$ cat src/rtl/bh1750_ctrl_if.sv
// Transaction-level handshake between the BH1750 sequencer and its I2C master.
// The sequencer drives request/command; the master answers with done, NACK and read data.
interface bh1750_ctrl_if;
   logic        i2c_req;
   logic        i2c_rw;
   logic [7:0]  i2c_cmd;
   logic        i2c_done;
   logic        i2c_ack_err;
   logic [15:0] i2c_rd_data;

   modport master (
      output i2c_req,
      output i2c_rw,
      output i2c_cmd,
      input  i2c_done,
      input  i2c_ack_err,
      input  i2c_rd_data
   );

   modport slave (
      input  i2c_req,
      input  i2c_rw,
      input  i2c_cmd,
      output i2c_done,
      output i2c_ack_err,
      output i2c_rd_data
   );
endinterface

$ cat src/rtl/bh1750_ctrl.sv
// BH1750 sequencer: power-on, mode select, then periodic 16-bit reads through a
// transaction-level I2C master, with NACK/timeout recovery by re-initialisation.
module bh1750_ctrl #(
   parameter logic [19:0] CNT_PWR_MAX  = 20'd499_999,
   parameter logic [23:0] CNT_MEAS_MAX = 24'd8_999_999,
   parameter logic [19:0] CNT_TO_MAX   = 20'd999_999,
   parameter logic [7:0]  CMD_PWR_ON   = 8'h01,
   parameter logic [7:0]  CMD_MODE     = 8'h10
) (
   input  logic                 sys_clk,
   input  logic                 sys_rst_n,
   bh1750_ctrl_if.master        i2c,
   output logic [15:0]          lux_raw_o,
   output logic                 lux_valid_o,
   output logic                 err_flag_o
);

   localparam int unsigned CNT_W  = 24;
   localparam int unsigned DATA_W = 16;

   typedef enum logic [2:0] {
      IDLE, PWR_WAIT, PWR_ON, MODE_SET, MEAS_WAIT, READ, UPDATE, ERR_WAIT
   } state_e;

   state_e              state_q, state_d;
   logic [CNT_W-1:0]    cnt_q, cnt_d;
   logic                req_q, req_d;
   logic                rw_q, rw_d;
   logic [7:0]          cmd_q, cmd_d;
   logic [DATA_W-1:0]   lux_raw_q, lux_raw_d;
   logic                valid_q, valid_d;
   logic                err_q, err_d;

   logic                xact_c, done_live_c, done_ok_c, done_err_c;

   // A done only counts in a transaction state and never in the request cycle.
   always_comb begin
      xact_c      = (state_q == PWR_ON) || (state_q == MODE_SET) || (state_q == READ);
      done_live_c = xact_c && i2c.i2c_done && !req_q;
      done_ok_c   = done_live_c && !i2c.i2c_ack_err;
      done_err_c  = (done_live_c && i2c.i2c_ack_err) ||
                    (xact_c && !done_live_c && (cnt_q == CNT_W'(CNT_TO_MAX)));
   end

   always_comb begin
      state_d   = state_q;
      cnt_d     = cnt_q + CNT_W'(1);
      req_d     = 1'b0;
      rw_d      = rw_q;
      cmd_d     = cmd_q;
      lux_raw_d = lux_raw_q;
      valid_d   = 1'b0;
      err_d     = err_q;

      case (state_q)
         IDLE:      state_d = PWR_WAIT;
         PWR_WAIT:  if (cnt_q == CNT_W'(CNT_PWR_MAX)) state_d = PWR_ON;
         PWR_ON: begin
            if (done_ok_c)       state_d = MODE_SET;
            else if (done_err_c) state_d = ERR_WAIT;
         end
         MODE_SET: begin
            if (done_ok_c)       state_d = MEAS_WAIT;
            else if (done_err_c) state_d = ERR_WAIT;
         end
         MEAS_WAIT: if (cnt_q == CNT_MEAS_MAX) state_d = READ;
         READ: begin
            if (done_ok_c) begin
               state_d   = UPDATE;
               lux_raw_d = i2c.i2c_rd_data;
               valid_d   = 1'b1;
               err_d     = 1'b0;
            end else if (done_err_c) begin
               state_d = ERR_WAIT;
            end
         end
         UPDATE:    state_d = MEAS_WAIT;
         ERR_WAIT:  if (cnt_q == CNT_MEAS_MAX) state_d = PWR_ON;
         default:   state_d = IDLE;
      endcase

      // Entry actions: shared counter restarts, request registered for the first cycle.
      if (state_d != state_q) begin
         cnt_d = '0;
         case (state_d)
            PWR_ON: begin
               req_d = 1'b1;
               rw_d  = 1'b0;
               cmd_d = CMD_PWR_ON;
            end
            MODE_SET: begin
               req_d = 1'b1;
               rw_d  = 1'b0;
               cmd_d = CMD_MODE;
            end
            READ: begin
               req_d = 1'b1;
               rw_d  = 1'b1;
               cmd_d = 8'h00;
            end
            ERR_WAIT: err_d = 1'b1;
            default: ;
         endcase
      end
   end

   always_ff @(posedge sys_clk or negedge sys_rst_n) begin
      if (!sys_rst_n) begin
         state_q   <= IDLE;
         cnt_q     <= '0;
         req_q     <= 1'b0;
         rw_q      <= 1'b0;
         cmd_q     <= 8'h00;
         lux_raw_q <= '0;
         valid_q   <= 1'b0;
         err_q     <= 1'b0;
      end else begin
         state_q   <= state_d;
         cnt_q     <= cnt_d;
         req_q     <= req_d;
         rw_q      <= rw_d;
         cmd_q     <= cmd_d;
         lux_raw_q <= lux_raw_d;
         valid_q   <= valid_d;
         err_q     <= err_d;
      end
   end

   assign i2c.i2c_req  = req_q;
   assign i2c.i2c_rw   = rw_q;
   assign i2c.i2c_cmd  = cmd_q;
   assign lux_raw_o    = lux_raw_q;
   assign lux_valid_o  = valid_q;
   assign err_flag_o   = err_q;

endmodule
$ cat src/flat_wrapper.sv
// flat-port wrapper written by rule: the top's interface ports become plain ports
module bh1750_ctrl_flat 
#(
   parameter logic [19:0] CNT_PWR_MAX  = 20'd499_999,
   parameter logic [23:0] CNT_MEAS_MAX = 24'd8_999_999,
   parameter logic [19:0] CNT_TO_MAX   = 20'd999_999,
   parameter logic [7:0]  CMD_PWR_ON   = 8'h01,
   parameter logic [7:0]  CMD_MODE     = 8'h10
)
  (sys_clk, sys_rst_n, lux_raw_o, lux_valid_o, err_flag_o, i2c_i2c_req, i2c_i2c_rw, i2c_i2c_cmd, i2c_i2c_done, i2c_i2c_ack_err, i2c_i2c_rd_data);
  bh1750_ctrl_if i2c_i ();
  input  logic sys_clk;
  input  logic sys_rst_n;
  output logic [15:0] lux_raw_o;
  output logic lux_valid_o;
  output logic err_flag_o;
  output wire logic [$bits(i2c_i.i2c_req)-1:0] i2c_i2c_req;
  output wire logic [$bits(i2c_i.i2c_rw)-1:0] i2c_i2c_rw;
  output wire logic [$bits(i2c_i.i2c_cmd)-1:0] i2c_i2c_cmd;
  input wire logic [$bits(i2c_i.i2c_done)-1:0] i2c_i2c_done;
  input wire logic [$bits(i2c_i.i2c_ack_err)-1:0] i2c_i2c_ack_err;
  input wire logic [$bits(i2c_i.i2c_rd_data)-1:0] i2c_i2c_rd_data;
  assign i2c_i2c_req = i2c_i.i2c_req;
  assign i2c_i2c_rw = i2c_i.i2c_rw;
  assign i2c_i2c_cmd = i2c_i.i2c_cmd;
  assign i2c_i.i2c_done = i2c_i2c_done;
  assign i2c_i.i2c_ack_err = i2c_i2c_ack_err;
  assign i2c_i.i2c_rd_data = i2c_i2c_rd_data;
  bh1750_ctrl #(.CNT_PWR_MAX(CNT_PWR_MAX), .CNT_MEAS_MAX(CNT_MEAS_MAX), .CNT_TO_MAX(CNT_TO_MAX), .CMD_PWR_ON(CMD_PWR_ON), .CMD_MODE(CMD_MODE)) u_core (.sys_clk(sys_clk), .sys_rst_n(sys_rst_n), .i2c(i2c_i), .lux_raw_o(lux_raw_o), .lux_valid_o(lux_valid_o), .err_flag_o(err_flag_o));
endmodule
$ cat config.mk
export PLATFORM = asap7
export DESIGN_NAME = bh1750_ctrl_flat
export DESIGN_NICKNAME = d
export VERILOG_FILES = /design/src/rtl/bh1750_ctrl_if.sv /design/src/rtl/bh1750_ctrl.sv /design/src/flat_wrapper.sv
export SDC_FILE = /design/constraint.sdc
export NUM_CORES = 1
export LEC_CHECK = 0
export BUFFER_PORTS_ARGS = -buffer_cell BUFx2_ASAP7_75t_R
export CAP_MARGIN = 5
export CELL_PAD_IN_SITES_DETAIL_PLACEMENT = 0
export CELL_PAD_IN_SITES_GLOBAL_PLACEMENT = 1
export CORE_ASPECT_RATIO = 0.7
export CORE_MARGIN = 1
export CORE_UTILIZATION = 45
export CORNER = BC
export CTS_CLUSTER_SIZE = 30
export DETAILED_ROUTE_END_ITERATION = 10
export GPL_ROUTABILITY_DRIVEN = 0
export PLACE_DENSITY = 0.79
export SLEW_MARGIN = 20
export SYNTH_ARGS = -nofsm -noshare
export SYNTH_HDL_FRONTEND = slang
export SYNTH_SLANG_ARGS = --single-unit
$ cat constraint.sdc
# times in ps, capacitances in fF
create_clock -name sys_clk -period 600 [get_ports sys_clk]
set_input_delay 120 -clock sys_clk [delete_from_list [all_inputs] [get_ports sys_clk]]
set_output_delay 120 -clock sys_clk [all_outputs]
set_load 1 [all_outputs]
Word level (Yosys, flattened, before mapping)
Cells that the tools add are included.
{"block": "op_classes", "n_addsub": 1, "eq_ne": 15, "n_mux": 19, "reduce_logical": 20}
{"cell": "$add 24x1->24 const B", "count": 1}
{"cell": "$eq 24x19->1 const B", "count": 1}
{"cell": "$eq 24x20->1 const B", "count": 1}
{"cell": "$eq 24x24->1 const B", "count": 1}
{"cell": "$mux 24", "count": 1}
{"cell": "$pmux 3 s8", "count": 1}
{"cell": "$pmux 8 s3", "count": 1}
{"cell": "$mux 3", "count": 7}
{"cell": "$eq 3x3->1 const B", "count": 6}
{"cell": "$eq 3x2->1 const B", "count": 4}
{"cell": "$mux 1", "count": 8}
{"cell": "$logic_and 1x1->1", "count": 6}
{"cell": "$reduce_and 2->1", "count": 3}
{"cell": "$eq 3x1->1 const B", "count": 1}
{"cell": "$logic_not 1->1", "count": 3}
{"cell": "$logic_not 3->1", "count": 1}
{"cell": "$logic_or 1x1->1", "count": 3}
{"cell": "$ne 3x3->1", "count": 1}
{"cell": "$reduce_bool 3->1", "count": 1}
{"cell": "$reduce_or 3->1", "count": 1}
{"cell": "$pmux 1 s2", "count": 1}
{"cell": "$reduce_bool 2->1", "count": 1}
{"cell": "$reduce_or 2->1", "count": 1}
{"block": "word_totals", "reg_bits": 55, "input_bits": 20, "output_inout_bits": 28, "elab_cells": 63}

Longest topological paths before layout
{"block": "depth", "ltp_word": 16, "depth_mapped": 10}

Least setup slack after synthesis
OpenSTA, ideal clock, no wires.
{"block": "synth_path", "path_type": "flip-flop to flip-flop", "from": "reg u_core.cnt_q[0]", "to": "reg u_core.cnt_q[23]", "t_arrival_ps": 312.8, "t_required_ps": 585.5, "slack_ps": 272.7, "stages_incl_launch_ff": 10, "n_path_buf": 1, "path_cell_list": "DFFASRHQNx1 -> OR5x1 -> BUFx3 -> OR5x1 -> OR5x1 -> OR3x1 -> OR2x2 -> OR4x1 -> XOR2x2 -> AND2x4"}
{"block": "synth_via", "elab_chain_cells": 8}
{"element": "start, declared", "line_no": "bh1750_ctrl.sv:26", "text": "logic [CNT_W-1:0] cnt_q, cnt_d;"}
{"element": "start signal, assigned", "line_no": "bh1750_ctrl.sv:119", "text": "cnt_q <= cnt_d;"}
{"element": "$eq 24x20->1", "line_no": "bh1750_ctrl.sv:42", "text": "(xact_c && !done_live_c && (cnt_q == CNT_W'(CNT_TO_MAX)));"}
{"element": "$logic_and 1x1->1", "line_no": "bh1750_ctrl.sv:42"}
{"element": "$logic_or 1x1->1", "line_no": "bh1750_ctrl.sv:41", "text": "done_err_c = (done_live_c && i2c.i2c_ack_err) ||"}
{"element": "$mux 3", "line_no": "bh1750_ctrl.sv:60, bh1750_ctrl.sv:64, bh1750_ctrl.sv:73"}
{"element": "$mux 3, on equally long branches", "line_no": "bh1750_ctrl.sv:68, bh1750_ctrl.sv:59, bh1750_ctrl.sv:63"}
{"element": "$pmux 3 s8", "line_no": "bh1750_ctrl.sv:55", "text": "case (state_q)"}
{"element": "$ne 3x3->1", "line_no": "bh1750_ctrl.sv:83", "text": "if (state_d != state_q) begin"}
{"element": "$mux 24 (*)", "line_no": "bh1750_ctrl.sv:83"}
{"element": "named net u_core.cnt_d[23]", "line_no": "bh1750_ctrl.sv:26"}
Mark *: on every way through the listed nets, which the timed path passes. The rest lies on a longest branch.
A chain may end at the register's enable or synchronous reset.

Final worst setup path
Ends and elaborated chain as after synthesis.

==> impl_metrics.ini <==
[grt]
grt-ovfl-total = 0
grt_pass1_wl_um = 1100
grt_usage_pct = 6.54
grt_max_degree = 50
grt_pass1_vias = 2407

[setup_path]
max_stage_delay_ps = 56
cp.arrival_ps = 379
path_max_fanout = 7
worstPathCellList = OR5x1 -> OR5x1 -> OR5x1 -> OR3x1 -> OR2x2 -> OR4x1 -> XOR2x2 -> AND2x4
crit_buf_inv = 0
crit_required_ps = 631
crit_type = flop to flop
critPathLaunchType = flop
path_common_cell = OR5x1
crit_slowest_cell = DFFASRHQNx1
path_delay_family = simple AND/OR/NAND/NOR gates
cp-end-kind = flop

[timing]
slew_violations = 0
min_period_over_period_pct = 58.1
grt_setup_unrepaired = no
setup_ws_ps = 251
setup_tns_ps = 0
worst_pin_slew_ps = 164
period_needed_ps = 349
hold_viol = 0
max_freq_ghz = 2.87
finClkSkew_ps = 3.27
setup_viol = 0
relSlewSlack_pct = 48.7

[pwr]
switching_power_w = 0.0000453
power.leakage_nw = 23.7
power_density_nw_per_um2 = 3370
switching_share_pct = 29.6
comb_power_share_pct = 6.2
internal_power_w = 0.000108
peakVddDrop_v = 0.00136
clkPwrFrac_pct = 46.2
p_seq_share_pct = 47.7

[outcome]
status = finished, final reports clean

[route]
drtIter0Drc = 70
drc_errors = 0
wl_um = 663
vias = 2608
dr_wl_m4_um = 59
wl_m3_um = 284
viasPerCell = 6.35
drt-m2-wl_um = 288
dr.pass1.iters = 4
maxUsedRoutingLayer = M5
wl_per_cell_um = 1.61
detail-route-antenna-nets = 0

[logic_synthesis]
synth_seq_cells = 49
synth_cells = 269
avgSynthCellArea_um2 = 0.144
synthDominantAreaCellType = DFFASRHQNx1
netlist.area_leader.share_pct = 47.9
ys_types = 30
synth_seq_area_share_pct = 47.9
syn-cell-area_um2 = 38.8
synth_top_cells_by_area = DFFASRHQNx1 (48%), AND2x2 (7.2%), AO21x1 (4.1%), INVx1 (4.1%), NAND2x1 (3.6%)
ys_warn_count = 1

[floorplan]
fp.dieArea_um2 = 128
die_w_um = 13.1
start_util_pct = 46.4
core_um2 = 83.7
dieHeight_um = 9.77
ios = 48
fp-row-count = 28

[clock_tree]
cts_tree = built
cts_setup_buffers = 0
cts-root-buf = BUFx4
insertion_delay_ps = 43
clk_pin_slew_ps = 21
ctsResizeCount = 0
cts_buffers = 5
clock_tree.buffer_depth = 2
cts_hold_buf = 0
htree_levels = 2
clock-sinks = 49

[cells_and_area]
diodes = 0
nNetsFinal = 375
fillers = 455
drive_gt1_share_pct = 33.0
area_growth_pct = 17.1

[hold_path]
hold_path.class = flop to flop

[placement]
portBuffers = 41
pre_cts_slack_ps = 249
place.detailed.hpwl_um = 484

[flow_run]
drv_cap = 0
sequential cells by signal, indices dropped and copies added (netlist names):
name / flops
u_core.cnt_q: 24
u_core.lux_raw_o: 16
u_core.state_q: 3
u_core.i2c.i2c_cmd: 2
u_core.err_flag_o: 1
u_core.i2c.i2c_req: 1
u_core.i2c.i2c_rw: 1
u_core.lux_valid_o: 1
cell usage after synthesis (all sizes together):
cell	instances
AND5	1
NAND2	16
XNOR2	3
AND4	1
OA21	8
NOR2	3
BUF	15
OA31	5
DFFASRHQN	49
AND2	33
OR4	8
NOR3	1
TIELO	1
OAI21	8
AO211	1
OR5	6
XOR2	7
AND3	13
TIEHI	1
OA211	2
OR2	10
INV	36
AOI21	4
AO21	18
OAI22	3
OR3	14
NAND3	1
AO221	1
cell type report:
cell class / count / area [µm²] / area share, %
flip-flops and latches: 49 / 18.6 / 40.9
multi-input cells: 167 / 17.4 / 38.4
repair buffers: 41 / 2.99 / 6.58
tie cells: 55 / 2.41 / 5.30
well taps: 56 / 1.63 / 3.59
inverters: 36 / 1.57 / 3.47
clock buffers: 6 / 0.744 / 1.64
clock inverters: 1 / 0.0729 / 0.160
cells by family (layout without fill, tap and decap cells):
group,after synthesis,count (layout),synth area share [%]
simple gates,107,107,25.5
other cells,2,55,0.225
xor+xnor,10,10,4.13
flops,49,49,47.9
buf+inv,51,84,6.95
compound gates,50,50,15.3
layout by cell type (no fill, tap or decap):
cell,netlist,layout
BUFx4,0,5
INVx1,36,36
AO21x1,18,18
OR4x1,8,8
AOI21x1,4,4
OR3x1,14,14
AO211x2,1,1
XOR2x2,7,7
BUFx12,0,1
AND2x2,32,32
NAND3x1,1,1
BUFx2,13,41
INVx3,0,1
NOR2x1,3,3
AND4x1,1,1
OA31x2,5,5
OR5x1,6,6
NOR3x1,1,1
OR2x2,10,10
OA21x2,8,8
TIEHIx1,1,49
AO221x1,1,1
OAI21x1,8,8
DFFASRHQNx1,49,49
OA211x2,2,2
AND5x1,1,1
OAI22x1,3,3
XNOR2x2,3,3
TIELOx1,1,6
NAND2x1,16,16
AND3x1,13,13
AND2x4,1,1
worst paths after layout:
| path | startpoint | endpoint | slack, ps | cells past startpoint |
|---|---|---|---|---|
| worst min register to register | u_core.i2c.i2c_cmd[4] | u_core.i2c.i2c_cmd[4] | 38 | 1 |
| worst max register to register | u_core.cnt_q[0] | u_core.cnt_q[23] | 251 | 8 |
| worst max-delay path | u_core.cnt_q[0] | u_core.cnt_q[23] | 251 | 8 |
| min in group asynchronous | sys_rst_n | u_core.cnt_q[12] | 107 | 1 |
| max in group asynchronous | sys_rst_n | u_core.lux_raw_o[14] | 460 | 1 |
| worst min-delay path | u_core.i2c.i2c_cmd[4] | u_core.i2c.i2c_cmd[4] | 38 | 1 |
metrics by stage:
step	instance area, µm²	hold slack (ps)	power, W	instances	utilization (%)
6_report	45.4	38.0	0.000153	411	54.3
4_1_cts	45.4	38.4	0.000155	411	54.3
2_1_floorplan	41.1	36.9	0.0000803	322	-
3_5_place_dp	44.6	38.3	0.0000849	404	53.3
3_3_place_gp	44.6	38.3	0.0000848	404	53.3
5_1_grt	45.4	39.9	0.000159	411	54.3
routing by layer:
| metal | global-route usage (%) | vias to the layer above |
|---|---|---|
| M2 | 16.3 | 1423 |
| M5 | 1.95 | 0 |
| M3 | 11.5 | 148 |
| M1 | - | 1000 |
| M4 | 2.73 | 37 |
| M7 | 0 | - |
| M6 | 0 | 0 |
power groups by stage:
stage / logic [W] / clock network [W] / registers, W
after floorplan: 0.00000487 / 0 / 0.0000755
after global placement: 0.00000933 / 0 / 0.0000755
after detailed placement: 0.00000934 / 0 / 0.0000755
after CTS: 0.00000935 / 0.0000723 / 0.0000731
after global routing: 0.0000102 / 0.0000753 / 0.0000730
final: 0.00000944 / 0.0000708 / 0.0000731
Note: power is estimated with default switching activity, not from simulation.
